==> config.mk <==
export PLATFORM = asap7
export DESIGN_NAME = surf_cout_tx_framer
export DESIGN_NICKNAME = d
export VERILOG_FILES = /design/src/rtl/surf_cout_tx_framer.sv
export SDC_FILE = /design/constraint.sdc
export NUM_CORES = 1
export LEC_CHECK = 0
export ABC_AREA = 1
export BUFFER_PORTS_ARGS = -buffer_cell BUFx2_ASAP7_75t_R
export CORE_UTILIZATION = 60
export CORNER = TC
export CTS_BUF_LIST = BUFx16f_ASAP7_75t_R
export CTS_CLUSTER_DIAMETER = 25
export DETAILED_ROUTE_END_ITERATION = 8
export PLACE_DENSITY = 0.82
export SLEW_MARGIN = 20
export SYNTH_ARGS = -nofsm -noshare
export SYNTH_HDL_FRONTEND = slang
export SYNTH_SLANG_ARGS = --single-unit
==> constraint.sdc <==
# times in ps, capacitances in fF
create_clock -name sysclk_i -period 360 [get_ports sysclk_i]
set_input_delay 54 -clock sysclk_i [delete_from_list [all_inputs] [get_ports sysclk_i]]
set_output_delay 54 -clock sysclk_i [all_outputs]
set_load 1 [all_outputs]
==> src/rtl/surf_cout_tx_framer.sv <==
// surf_cout_tx_framer: SURF-side COUT/DOUT transmit framer (sysclk domain).
// COUT carries framed 32-bit response words as nibbles; DOUT carries fixed-length
// byte packets. Both channels send bitslip training patterns while train_i is high.
// Optional feature macro: SURF_COUT_TX_PARITY_EN adds a trailing XOR-parity nibble
// to every COUT frame.
module surf_cout_tx_framer #(
    parameter int DOUT_LEN = 16
) (
    input  logic        sysclk_i,
    input  logic        rst_n_i,
    input  logic        train_i,
    input  logic [31:0] resp_dat_i,
    input  logic        resp_valid_i,
    output logic        resp_ready_o,
    input  logic [7:0]  dout_dat_i,
    input  logic        dout_valid_i,
    output logic        dout_ready_o,
    output logic [3:0]  cout_o,
    output logic [7:0]  dout_o,
    output logic        err_underflow_o
);

    localparam logic [3:0] COUT_TRAIN = 4'h6;
    localparam logic [3:0] COUT_START = 4'h8;
    localparam logic [7:0] DOUT_TRAIN = 8'h6A;
    localparam logic [7:0] DOUT_SOF   = 8'hBC;
    localparam logic [7:0] DOUT_LEN8  = 8'(DOUT_LEN);

`ifdef SURF_COUT_TX_PARITY_EN
    typedef enum logic [2:0] {C_TRAIN, C_IDLE, C_START, C_DATA, C_PAR} cstate_t;
`else
    typedef enum logic [2:0] {C_TRAIN, C_IDLE, C_START, C_DATA} cstate_t;
`endif
    typedef enum logic [1:0] {D_TRAIN, D_IDLE, D_SOF, D_DATA} dstate_t;

    cstate_t     cst_q, cst_d;
    dstate_t     dst_q, dst_d;
    logic [3:0]  cout_q, cout_d;
    logic [3:0]  nib_q, nib_d;       // number of data nibbles already on the wire
    logic [31:0] word_q, word_d;     // captured word, shifted left as nibbles go out
    logic [7:0]  dout_q, dout_d;
    logic [7:0]  cnt_q, cnt_d;       // data bytes left including the one on the wire
    logic        err_q, err_d;
`ifdef SURF_COUT_TX_PARITY_EN
    logic [3:0]  par_q, par_d;       // running XOR of the nibbles sent so far
`endif

    assign resp_ready_o    = (cst_q == C_IDLE) && !train_i;
    assign dout_ready_o    = (dst_q == D_SOF) || ((dst_q == D_DATA) && (cnt_q > 8'd1));
    assign cout_o          = cout_q;
    assign dout_o          = dout_q;
    assign err_underflow_o = err_q;

    // COUT next state: the state register always names the nibble currently on cout_o
    always_comb begin
        cst_d  = cst_q;
        cout_d = cout_q;
        nib_d  = nib_q;
        word_d = word_q;
`ifdef SURF_COUT_TX_PARITY_EN
        par_d  = par_q;
`endif
        case (cst_q)
            C_TRAIN: begin
                if (!train_i) begin
                    cst_d  = C_IDLE;
                    cout_d = 4'h0;
                end else begin
                    cout_d = COUT_TRAIN;
                end
            end
            C_IDLE: begin
                if (train_i) begin
                    cst_d  = C_TRAIN;
                    cout_d = COUT_TRAIN;
                end else if (resp_valid_i) begin
                    cst_d  = C_START;
                    cout_d = COUT_START;
                    word_d = resp_dat_i;
`ifdef SURF_COUT_TX_PARITY_EN
                    par_d  = 4'h0;
`endif
                end else begin
                    cout_d = 4'h0;
                end
            end
            C_START: begin
                cst_d  = C_DATA;
                cout_d = word_q[31:28];
                word_d = {word_q[27:0], 4'h0};
                nib_d  = 4'd1;
`ifdef SURF_COUT_TX_PARITY_EN
                par_d  = par_q ^ word_q[31:28];
`endif
            end
            C_DATA: begin
                if (nib_q == 4'd8) begin
`ifdef SURF_COUT_TX_PARITY_EN
                    cst_d  = C_PAR;
                    cout_d = par_q;
`else
                    cst_d  = C_IDLE;
                    cout_d = 4'h0;
`endif
                end else begin
                    cout_d = word_q[31:28];
                    word_d = {word_q[27:0], 4'h0};
                    nib_d  = nib_q + 4'd1;
`ifdef SURF_COUT_TX_PARITY_EN
                    par_d  = par_q ^ word_q[31:28];
`endif
                end
            end
`ifdef SURF_COUT_TX_PARITY_EN
            C_PAR: begin
                cst_d  = C_IDLE;
                cout_d = 4'h0;
            end
`endif
            default: begin
                cst_d  = C_TRAIN;
                cout_d = COUT_TRAIN;
            end
        endcase
    end

    // DOUT next state: SOF loads the length; each data cycle places a byte or a 0x00 filler
    always_comb begin
        dst_d  = dst_q;
        dout_d = dout_q;
        cnt_d  = cnt_q;
        err_d  = err_q;
        case (dst_q)
            D_TRAIN: begin
                if (!train_i) begin
                    dst_d  = D_IDLE;
                    dout_d = 8'h00;
                end else begin
                    dout_d = DOUT_TRAIN;
                end
            end
            D_IDLE: begin
                if (train_i) begin
                    dst_d  = D_TRAIN;
                    dout_d = DOUT_TRAIN;
                    err_d  = 1'b0;
                end else if (dout_valid_i) begin
                    dst_d  = D_SOF;
                    dout_d = DOUT_SOF;
                end else begin
                    dout_d = 8'h00;
                end
            end
            D_SOF: begin
                dst_d  = D_DATA;
                cnt_d  = DOUT_LEN8;
                dout_d = dout_valid_i ? dout_dat_i : 8'h00;
                if (!dout_valid_i) err_d = 1'b1;
            end
            D_DATA: begin
                cnt_d = cnt_q - 8'd1;
                if (cnt_q == 8'd1) begin
                    dst_d  = D_IDLE;
                    dout_d = 8'h00;
                end else begin
                    dout_d = dout_valid_i ? dout_dat_i : 8'h00;
                    if (!dout_valid_i) err_d = 1'b1;
                end
            end
            default: begin
                dst_d  = D_TRAIN;
                dout_d = DOUT_TRAIN;
            end
        endcase
    end

    // Control and output registers; reset forces training symbols immediately
    always_ff @(posedge sysclk_i or negedge rst_n_i) begin
        if (!rst_n_i) begin
            cst_q  <= C_TRAIN;
            dst_q  <= D_TRAIN;
            cout_q <= COUT_TRAIN;
            dout_q <= DOUT_TRAIN;
            nib_q  <= 4'd0;
            cnt_q  <= 8'd0;
            err_q  <= 1'b0;
        end else begin
            cst_q  <= cst_d;
            dst_q  <= dst_d;
            cout_q <= cout_d;
            dout_q <= dout_d;
            nib_q  <= nib_d;
            cnt_q  <= cnt_d;
            err_q  <= err_d;
        end
    end

    // Payload registers need no reset: they are always loaded before being sent
    always_ff @(posedge sysclk_i) begin
        word_q <= word_d;
`ifdef SURF_COUT_TX_PARITY_EN
        par_q  <= par_d;
`endif
    end

endmodule

Yosys cells after proc, flatten, opt, wreduce, memory -nomap -nowiden
Cells that the tools add are included.
- input bits: 45
- output and inout bits: 15
- register bits after elaboration: 62
- word-level logic and storage cells: 77
- eq/ne operators: 19
- reductions and logical operators: 15
- add/sub/neg operators: 2
- magnitude comparators: 1
- muxes and demuxes: 32
- operators with widths (operator ; count):
    two-way mux 32 bit ; 3
    one-hot mux 32 bit (3 select lines) ; 1
    two-way mux 8 bit ; 4
    one-hot mux 8 bit (4 select lines) ; 1
    two-way mux 4 bit ; 4
    inequality test 2 bit, second input constant ; 8
    one-hot mux 4 bit (4 select lines) ; 1
    one-hot mux 8 bit (2 select lines) ; 1
    two-way mux 3 bit ; 5
    one-hot mux 3 bit (4 select lines) ; 1
    AND reduction 3 bit ; 3
    == test 8 x 1 -> 1 bit, second input constant ; 1
    greater-than comparator 8 x 1 -> 1 bit, second input constant ; 1
    two-way mux 2 bit ; 4
    one-hot mux 2 bit (4 select lines) ; 1
    one-hot mux 4 bit (2 select lines) ; 1
    subtractor 8 x 1 -> 8 bit, second input constant ; 1
    two-way mux 7 bit ; 1
    == test 3 x 2 -> 1 bit, second input constant ; 2
    inequality test 3 bit, second input constant ; 2
    nonzero test 3 bit ; 2
    adder 4 x 1 -> 4 bit, second input constant ; 1
    == test 2 bit, second input constant ; 2
    == test 4 bit, second input constant ; 1
    other kinds (13) ; 17

Depth between registers and ports, before layout
Gate-level depths: netlist of the first run.
- word-level depth: 3
- gate-level depth with buffers: 7
- depth with buffers taken out: 6

Least setup slack after synthesis of the first run
Ideal clock, no wire load.
- path type: register to register
- start point: register nib_q[2]
- end point: register cout_q[3], in the netlist cout_o[3]
- path buffers: 2
- arrival time: 225.8 ps
- setup time: 18.8 ps
- data required time: 341.2 ps
- stages on the path, launching flop included: 8
- setup slack: 115.5 ps
- period minus slack after synthesis: 244.5 ps
- cells stage by stage: DFFASRHQNx1 -> INVx1 -> NOR2x1 -> AND3x1 -> BUFx3 -> NOR2x2 -> BUFx6f -> OA21x2
- cells in the longest elaborated chain, start to end: 3
- RTL lines (element ; line ; RTL):
    from (decl) ; 39 ; logic [3:0] nib_q, nib_d;
    from (signal assigned) ; 192 ; nib_q <= nib_d;
    == test 4 bit ; 97 ; if (nib_q == 4'd8) begin
    two-way mux 4 bit ; 97 ;
    one-hot mux 4 bit (4 select lines) ; 63 ; case (cst_q)
    via cout_d[3] ; 38 ; logic [3:0] cout_q, cout_d;
    to (signal assigned) ; 190 ; cout_q <= cout_d;
    to (decl) ; 38 ;
The timed path passes the listed nets, and every way through them passes these cells.
A chain may end at the register's enable or synchronous reset.

Worst setup path after layout of the first run
- start point: register dst_q[1]
- end point: output dout_ready_o
- cells in the longest elaborated chain, start to end: 3
- elaborated cells on any way between the ends: 4
- those cells by class: eq/ne (2); reduce/logical (2)
- RTL lines (element ; line ; RTL):
    from (decl) ; 37 ; dstate_t dst_q, dst_d;
    from (signal assigned) ; 189 ; dst_q <= dst_d;
    == test 2 bit ; 49 ; assign dout_ready_o = (dst_q == D_SOF) || ((dst_q == D_DATA) && (cnt_q > 8'd1));
    logical AND 1 bit ; 49 ;
    logical OR 1 bit * ; 49 ;
    to (decl) ; 17 ; output logic dout_ready_o,
Mark *: on every way between the ends. The rest lies on a longest branch, timed or not.

==> results.toml, run 1 <==
[run_status]
status = "complete, no violations"

[cts]
clk_path_buf_depth = 2
clkLatencyLatePin_ps = 46
ctsResizeCount = 0
cts-buffers-inserted = 9
htree_num_levels = 3
cts-root-buf = "BUFx16f"
cts_setup_buffers = 0
cts_tree = "built"
cts_sinks = 61
cts_hold_buf = 0
clk_pin_slew_ps = 10

[synthesis]
synth_area_leader_cell = "DFFASRHQNx1"
syn_area_um2 = 44.6
synth.area.top_cells = "DFFASRHQNx1, DFFHQNx1, NOR2x1, OAI21x1, AO21x1"
synth_area_per_cell_um2 = 0.134
synth_async_sr_flop_share_pct = 47.5
ys_warn_count = 1
synth_common_cells = "NOR2x1, INVx1, AO21x1, OAI21x1, DFFHQNx1"
ys_seq_elements = 61
synth-seq-area-share_pct = 45.6
yosysMostFrequentCell = "NOR2x1"
yosysUniqueCellTypes = 24
synth_top_area_share_pct = 24.6
synthFlopType = "DFFHQNx1"
syn_inst = 333

[detailed_routing]
wl_per_cell_um = 1.49
ant_nets = 0
drc = 0
via_count = 2915
via_per_inst = 6.00
wirelength_um = 726
drt_iter0_drc = 77
first_pass_iters = 3

[sta]
relSlewSlack_pct = 56.4
rsz0062_at_grt = "no"
hold_viol = 0
fin_setup_tns_ps = 0
worstMarginPinSlew_ps = 140
skew_ps = 3.36
post-route-period-util_pct = 90.3
slew_violations = 0
min_period_ps = 325
fmaxAchievable_ghz = 3.08
setup_viol = 0

[setup_path]
crit_path_start_kind = "flip-flop"
arrival_ps = 271
r2r_start = "cst_q[1]$_DFFE_PN0P_"
rrSetupSlack_ps = 60
r2r_end = "cout_o[0]$_DFF_PN0_"
crit_type = "flip-flop to output port"
slowest_stage = "DFFASRHQNx1"
crit_path_start = "dst_q[1]$_DFFE_PN0P_"
cpPeakStageDelay_ps = 90
reg2reg_depth = 7
cp_data_required_time_ps = 306
crit_end = "dout_ready_o"
crit_path_max_fanout = 9
end_kind = "output port"
crit_path_cell_trace = "NOR2x1 -> INVx1 -> AOI21x1 -> AO21x1 -> BUFx2"

[final_layout]
area_growth_pct = 21.3
diodes = 0
fin_nets = 464
final_layout_size_suffix_gt1_share_pct = 23.8
num-fill-cells = 363
fin_cells = 486

[global_routing]
grt_overflow = 0
grt_pass1_vias = 2892
grt_start_max_net_pins = 30
grt_pass1_wl_um = 1230
globalRouteTotalUtil_pct = 8.43

[place]
dp_cells = 470
dp_hpwl_um = 557
port_buffers = 59
place.gp.congestion = 0.526

[floorplan]
core_um2 = 71.9
chipHeight_um = 10.6
io_pins = 60
initial_utilization_pct = 62.1
rows = 31
die_area_um2 = 113
die_w_um = 10.6

[pwr]
peakVddDrop_v = 0.00504
p_per_area_nw_per_um2 = 19900
finalPower_mw = 1.07
p_leak_nw = 41.5

[job]
maxCapViolCount = 0

[hold_path]
hp-class = "input pin to flip-flop"
==> worst min path at each step <==
| stage | start | end | cells after the start |
|---|---|---|---|
| 2_1_floorplan | rst_n_i | cout_o[1]$_DFF_PN1_ | 0 |
| 3_3_place_gp | word_q[10]$_DFFE_PP_ | word_q[10]$_DFFE_PP_ | 1 |
| 3_5_place_dp | word_q[25]$_DFFE_PP_ | word_q[25]$_DFFE_PP_ | 1 |
| 4_1_cts | dout_dat_i[6] | dout_o[6]$_DFF_PN1_ | 3 |
| 5_1_grt | dout_dat_i[4] | dout_o[4]$_DFF_PN0_ | 3 |
| 6_report | dout_dat_i[1] | dout_o[1]$_DFF_PN1_ | 3 |
==> layer usage <==
layer	global-route usage, %	wire length (um)	vias to the layer above
M1	-	-	1221
M3	17.0	362	131
M7	0	0	-
M5	3.47	27	0
M6	0	0	0
M2	17.8	271	1530
M4	3.01	63	33
==> per-stage QoR <==
stage	worst slack, ps	utilization [%]	area, um^2	hold slack [ps]
finish	35.1	75.3	54.1	27.9
global route	27.9	75.3	54.1	27.8
CTS	35.2	75.3	54.1	27.7
detailed placement	63.0	70.7	50.8	50.8
global placement	66.8	70.7	50.8	50.4
floorplan	115	-	45.8	27.3
==> flip-flops by register name, indices dropped and copies added, names as in the netlist <==
name,count
word_q,32
nib_q,4
cout_o,4
cst_q,2
dst_q,2
cnt_q,8
err_underflow_o,1
dout_o,8
==> cell families after synthesis <==
family | after synthesis | share of synthesized area (%)
compound gates | 98 | 23.1
xor+xnor | 3 | 1.08
buf+inv | 65 | 8.70
flops | 61 | 45.6
other cells | 1 | 0.0981
simple gates | 105 | 21.4
==> layout by cell type, fill, tap and decap left out, drive strengths merged, types with 2 or more instances in the layout <==
cell type	instances
BUF	75
NOR2	54
INV	53
AO21	39
OAI21	38
DFFHQN	32
DFFASRHQN	29
TIEHI	29
OR3	28
AOI21	10
NAND2	8
AND2	7
OA21	7
AND4	4
XOR2	3
AOI22	3
AND3	2
==> final cells by class <==
type                    count  area, um^2  area share (%)
clock inverters             7       0.408           0.754
repair buffers             66        5.03            9.29
flip-flops and latches     61        20.3            37.6
multi-input cells         206        20.4            37.6
inverters                  46        2.04            3.77
tie cells                  29        1.27            2.34
well taps                  62        1.81            3.34
clock buffers               9        2.89            5.33
==> power by group <==
part           leakage [nW]  internal (mW)  switching (mW)
Combinational          24.3          0.191           0.215
Sequential             12.2          0.334          0.0671
Clock                  4.96          0.176          0.0911
==> worst max-delay path: cells and delay by family (launching register included) <==
kind | cells | cell delay, ps
simple gates | 1 | 41
compound gates | 2 | 46
buf+inv | 2 | 46
flops | 1 | 90
No activity file was read; power rests on OpenSTA's default activity.
==> run 2: changes to the inputs <==
--- a/config.mk
+++ b/config.mk
@@ -9,7 +9,7 @@
 export BUFFER_PORTS_ARGS = -buffer_cell BUFx2_ASAP7_75t_R
 export CORE_UTILIZATION = 60
 export CORNER = TC
-export CTS_BUF_LIST = BUFx16f_ASAP7_75t_R
+export CTS_BUF_LIST = BUFx8_ASAP7_75t_R
 export CTS_CLUSTER_DIAMETER = 25
 export DETAILED_ROUTE_END_ITERATION = 8
 export PLACE_DENSITY = 0.82
==> run 2 against run 1 <==
Against the previous run:
- sequential cell count stayed put
- clock skew is 0.35 ps lower
- global-route usage hardly changed
- fmax is 2.0% lower
- via count is 0.34% higher
- non-clock buffer count stayed put
- cell count stayed put
- cell area is 2.2% lower
- first-iteration DRC count is 29% lower
- sequential share of layout area is 0.84 points higher
==> results.toml, run 2 (same netlist as run 1, synthesis figures left out) <==
[cts]
cts_tree = "built"
cts_setup_buffers = 0
cts-root-buf = "BUFx8"
clk_pin_slew_ps = 15
clkLatencyLatePin_ps = 52
cts_hold_buf = 0
ctsResizeCount = 0
cts_sinks = 61
cts-buffers-inserted = 9
clk_path_buf_depth = 2
htree_num_levels = 3

[global_routing]
globalRouteTotalUtil_pct = 8.39
grt_start_max_net_pins = 30
grt_pass1_wl_um = 1220
grt_overflow = 0
grt_pass1_vias = 2893

[place]
place.gp.congestion = 0.526
dpl_cell_area_um2 = 50.8
port_buffers = 59
dp_hpwl_um = 557
dp_cells = 470

[final_layout]
diodes = 0
mostFrequentLayoutCells = "BUFx2, NOR2x1, INVx1, AO21x1, OAI21x1"
layout_commonest_cell = "BUFx2"
final_layout_size_suffix_gt1_share_pct = 24.1
multi_input_area_um2 = 20.4
fin_area_um2 = 52.9
regMostFlops = "word_q"
largest_reg_flops = 32
num-fill-cells = 381
fin_nets = 464
ff_latch_area_um2 = 20.3
area_growth_pct = 18.7
fin_cells = 486

[floorplan]
initial_utilization_pct = 62.1
rows = 31
io_pins = 60
die_area_um2 = 113
die_w_um = 10.6
core_um2 = 71.9
chipHeight_um = 10.6

[sta]
relSlewSlack_pct = 57.9
min_period_ps = 331
fin_setup_tns_ps = 0
worstMarginPinSlew_ps = 135
hold_ws_ps = 19.4
post-route-period-util_pct = 92.1
hold_viol = 0
slew_violations = 0
fmaxAchievable_ghz = 3.02
rsz0062_at_grt = "no"
setup_viol = 0
skew_ps = 3.01

[detailed_routing]
top_layer = "M5"
drt_iter0_drc = 55
dr_wl_m4_um = 62
ant_nets = 0
first_pass_iters = 3
wl_m2_um = 269
wl_per_cell_um = 1.49
via_count = 2925
via_per_inst = 6.02
drc = 0
wirelength_um = 724
wl_m3_um = 361

[setup_path]
cp_data_required_time_ps = 306
crit_buf_inv = 2
crit_type = "flip-flop to output port"
crit_path_start_kind = "flip-flop"
cpLargestDelayFamily = "flip-flops"
slowest_stage = "DFFASRHQNx1"
cpPeakStageDelay_ps = 92
crit_path_max_fanout = 9
crit_path_cell_trace = "NOR2x1 -> INVx1 -> AOI21x1 -> AO21x1 -> BUFx2"
arrival_ps = 277
end_kind = "output port"

[pwr]
p_per_area_nw_per_um2 = 18500
p_int_mw = 0.622
p_seq_share_pct = 40.8
p_leak_nw = 39.2
p_sw_share_pct = 36.5
p_clk_share_pct = 17.7
peakVddDrop_v = 0.00439
net-switching-power_mw = 0.357
combPwrFrac_pct = 41.5

[run_status]
status = "complete, no violations"

[hold_path]
hp-class = "input pin to flip-flop"

[job]
maxCapViolCount = 0
## run 2: stage by stage
step,utilization (%),power (mW),worst slack [ps]
CTS,73.7,0.983,27.6
global placement,70.7,0.806,66.8
finish,73.7,0.980,28.6
global route,73.7,1.02,19.4
floorplan,-,0.759,115
detailed placement,70.7,0.813,63.0
## run 2: area by class of cell
class	instances	share of cell area [%]
repair buffers	66	9.50
inverters	46	3.86
flip-flops and latches	61	38.4
clock inverters	6	0.689
tie cells	29	2.40
multi-input cells	206	38.4
clock buffers	10	3.30
well taps	62	3.42
## run 2: worst paths after layout
kind | startpoint | to | slack [ps] | depth (start not counted)
setup / recovery | dst_q[1]$_DFFE_PN0P_ | dout_ready_o | 29 | 5
hold / removal | dout_dat_i[1] | dout_o[1]$_DFF_PN1_ | 19 | 3
setup reg to reg | cst_q[1]$_DFFE_PN0P_ | cout_o[0]$_DFF_PN0_ | 58 | 7
hold reg to reg | word_q[27]$_DFFE_PP_ | word_q[27]$_DFFE_PP_ | 51 | 1
max in group asynchronous | rst_n_i | dout_o[3]$_DFF_PN1_ | 270 | 1
min in group asynchronous | rst_n_i | cnt_q[5]$_DFFE_PN0P_ | 23 | 1
## run 2: worst register-to-register path, delay by kind of cell (launching register included)
kind                   cells  stage delay, ps
buffers and inverters      3             110
flip-flops                 1              78
AND/OR/NAND/NOR            4             108
## run 2: metal layers
layer,vias to the layer above,global-route usage [%]
M7,-,0
M6,0,0
M5,0,3.74
M4,34,2.79
M3,126,16.9
M2,1544,17.7
M1,1221,-
## run 2: power groups by stage
stage	sequential (mW)	combinational, mW	clock [mW]
after global placement	0.404	0.402	0
after detailed placement	0.405	0.407	0
after floorplan	0.391	0.368	0
after CTS	0.401	0.408	0.175
final	0.400	0.406	0.174
after global routing	0.406	0.428	0.181
==> run 3: changes to the inputs <==
--- a/config.mk
+++ b/config.mk
@@ -5,13 +5,13 @@
 export SDC_FILE = /design/constraint.sdc
 export NUM_CORES = 1
 export LEC_CHECK = 0
-export ABC_AREA = 1
 export BUFFER_PORTS_ARGS = -buffer_cell BUFx2_ASAP7_75t_R
 export CORE_UTILIZATION = 60
 export CORNER = TC
 export CTS_BUF_LIST = BUFx8_ASAP7_75t_R
 export CTS_CLUSTER_DIAMETER = 25
 export DETAILED_ROUTE_END_ITERATION = 8
+export HOLD_SLACK_MARGIN = 5.0
 export PLACE_DENSITY = 0.82
 export SLEW_MARGIN = 20
 export SYNTH_ARGS = -nofsm -noshare
==> run 3 against run 2 <==
Against the previous run:
- clock power increased by 4%
- setup slack improved by 17 ps
- critical path depth unchanged
- core utilization decreased by 0.20 points
- cell count decreased by 4.9%
- critical path type is now flip-flop to flip-flop
- critical endpoint is now word_q[29]$_DFFE_PP_
- largest cell class is now sequential cells
==> results.toml, run 3 <==
[run_status]
status = "complete, no violations"

[setup_path]
cpPeakStageDelay_ps = 82
crit_path_max_fanout = 28
cpLargestDelayFamily = "compound AO/OA/AOI/OAI gates"
crit_type = "flip-flop to flip-flop"
crit_path_start_kind = "flip-flop"
slowest_stage = "DFFASRHQNx1"
arrival_ps = 352
cp_data_required_time_ps = 397
crit_buf_inv = 2
end_kind = "flip-flop"
crit_path_cell_trace = "BUFx3 -> INVx2 -> AO21x1 -> OA211x2 -> AOI21x1"

[global_routing]
grt_start_max_net_pins = 59
grt_pass1_vias = 2824
globalRouteTotalUtil_pct = 8.25
grt_overflow = 0
grt_pass1_wl_um = 1190

[sta]
post-route-period-util_pct = 87.4
fmaxAchievable_ghz = 3.18
min_period_ps = 315
slew_violations = 0
rsz0062_at_grt = "no"
worstMarginPinSlew_ps = 154
skew_ps = 2.46
fin_setup_tns_ps = 0
hold_viol = 0
hold_ws_ps = 21.8
worst_slack_ps = 45.4
relSlewSlack_pct = 51.7
setup_viol = 0

[final_layout]
largest_reg_flops = 32
regMostFlops = "word_q"
final_core_util_pct = 73.5
area_growth_pct = 19.9
mostFrequentLayoutCells = "BUFx2, AND2x2, INVx1, NOR2x1, DFFHQNx1"
final_layout_size_suffix_gt1_share_pct = 39.0
num-fill-cells = 402
diodes = 0
layout_commonest_cell = "BUFx2"
fin_cells = 462
fin_area_um2 = 51.8
fin_nets = 440

[synthesis]
yosysUniqueCellTypes = 29
syn_area_um2 = 43.2
syn_inst = 308
yosysMostFrequentCell = "AND2x2"
synthFlopType = "DFFHQNx1"
synth_async_sr_flop_share_pct = 47.5
synth_area_per_cell_um2 = 0.140
ys_warn_count = 1
synth_top_area_share_pct = 25.4
synth_common_cells = "AND2x2, NOR2x1, DFFHQNx1, INVx1"
ys_seq_elements = 61
synth.area.top_cells = "DFFASRHQNx1, DFFHQNx1, AOI21x1, OA211x2, AND2x2"
synth_area_leader_cell = "DFFASRHQNx1"
synth-seq-area-share_pct = 47.0

[detailed_routing]
wl_per_cell_um = 1.52
via_per_inst = 6.21
wirelength_um = 702
drt_iter0_drc = 126
first_pass_iters = 4
drc = 0
ant_nets = 0
via_count = 2869

[pwr]
peakVddDrop_v = 0.00585
p_clk_share_pct = 17.7
p_per_area_nw_per_um2 = 19800
p_seq_share_pct = 40.8
p_sw_share_pct = 32.9
p_int_mw = 0.686
combPwrFrac_pct = 41.5
p_leak_nw = 38.1
finalPower_mw = 1.02
net-switching-power_mw = 0.337

[cts]
cts_hold_buf = 0
clk_pin_slew_ps = 14
ctsResizeCount = 0
cts-buffers-inserted = 9
clk_path_buf_depth = 2
cts_sinks = 61
cts_tree = "built"
cts_setup_buffers = 0
clkLatencyLatePin_ps = 52
htree_num_levels = 3
cts-root-buf = "BUFx8"

[floorplan]
rows = 31
core_um2 = 70.5
die_area_um2 = 110
chipHeight_um = 10.5
io_pins = 60
die_w_um = 10.5
initial_utilization_pct = 61.3

[place]
port_buffers = 59
dp_slack_ps = 46.7
dp_hpwl_um = 503
place.gp.congestion = 0.521
dp_cells = 446
dpl_cell_area_um2 = 49.6

[hold_path]
hp-class = "input pin to asynchronous set/reset pin"

[job]
maxCapViolCount = 0
-- run 3: worst reg2reg max path, stage by stage (launching register included) --
cell and delay, ps:
DFFASRHQNx1 82, BUFx3 35, INVx2 15, AO21x1 71
OA211x2 83, AOI21x1 15
-- run 3: worst paths after layout --
check / start / slack, ps / cells after the start / endpoint
max: cst_q[1]$_DFFE_PN0P_ / 45 / 5 / word_q[29]$_DFFE_PP_
min: rst_n_i / 22 / 1 / cnt_q[4]$_DFFE_PN0P_
max reg2reg: cst_q[1]$_DFFE_PN0P_ / 45 / 5 / word_q[29]$_DFFE_PP_
min reg2reg: word_q[5]$_DFFE_PP_ / 51 / 1 / word_q[5]$_DFFE_PP_
max in group asynchronous: rst_n_i / 271 / 1 / cout_o[2]$_DFF_PN1_
min in group sysclk_i: dout_dat_i[0] / 23 / 2 / dout_o[0]$_DFF_PN0_
-- run 3: layout make-up --
type,count,area [um^2],share of cell area (%)
inverter,33,1.46,2.81
sequential,61,20.3,39.2
tap,62,1.81,3.49
multi-input combinational,197,19.9,38.3
timing repair buffer,64,4.86,9.37
clock buffer,11,1.92,3.72
tie,29,1.27,2.45
clock inverter,5,0.306,0.591
-- run 3: logic make-up (layout without fill, tap and decap cells) --
kind of cell           count (synthesis)  after routing  share of synthesized area, %
AO/OA/AOI/OAI                         96             96                          24.5
XOR/XNOR                               2              2                         0.742
buffers and inverters                 49            113                          6.92
flip-flops                            61             61                          47.0
other                                  1             29                         0.101
AND/OR/NAND/NOR                       99             99                          20.7
-- run 3: layer usage --
layer  track usage [%]  wire (um)
M2                18.1        266
M3                15.5        333
M4                2.87         62
M5                4.32         39
M6                   0          0
M7                   0          0
-- run 3: power by group through the flow --
stage / clock, mW / sequential [mW] / combinational [mW]
after floorplan: 0 / 0.413 / 0.381
after global placement: 0 / 0.422 / 0.419
after detailed placement: 0 / 0.424 / 0.425
after CTS: 0.183 / 0.418 / 0.426
after global routing: 0.189 / 0.424 / 0.447
final: 0.181 / 0.418 / 0.424
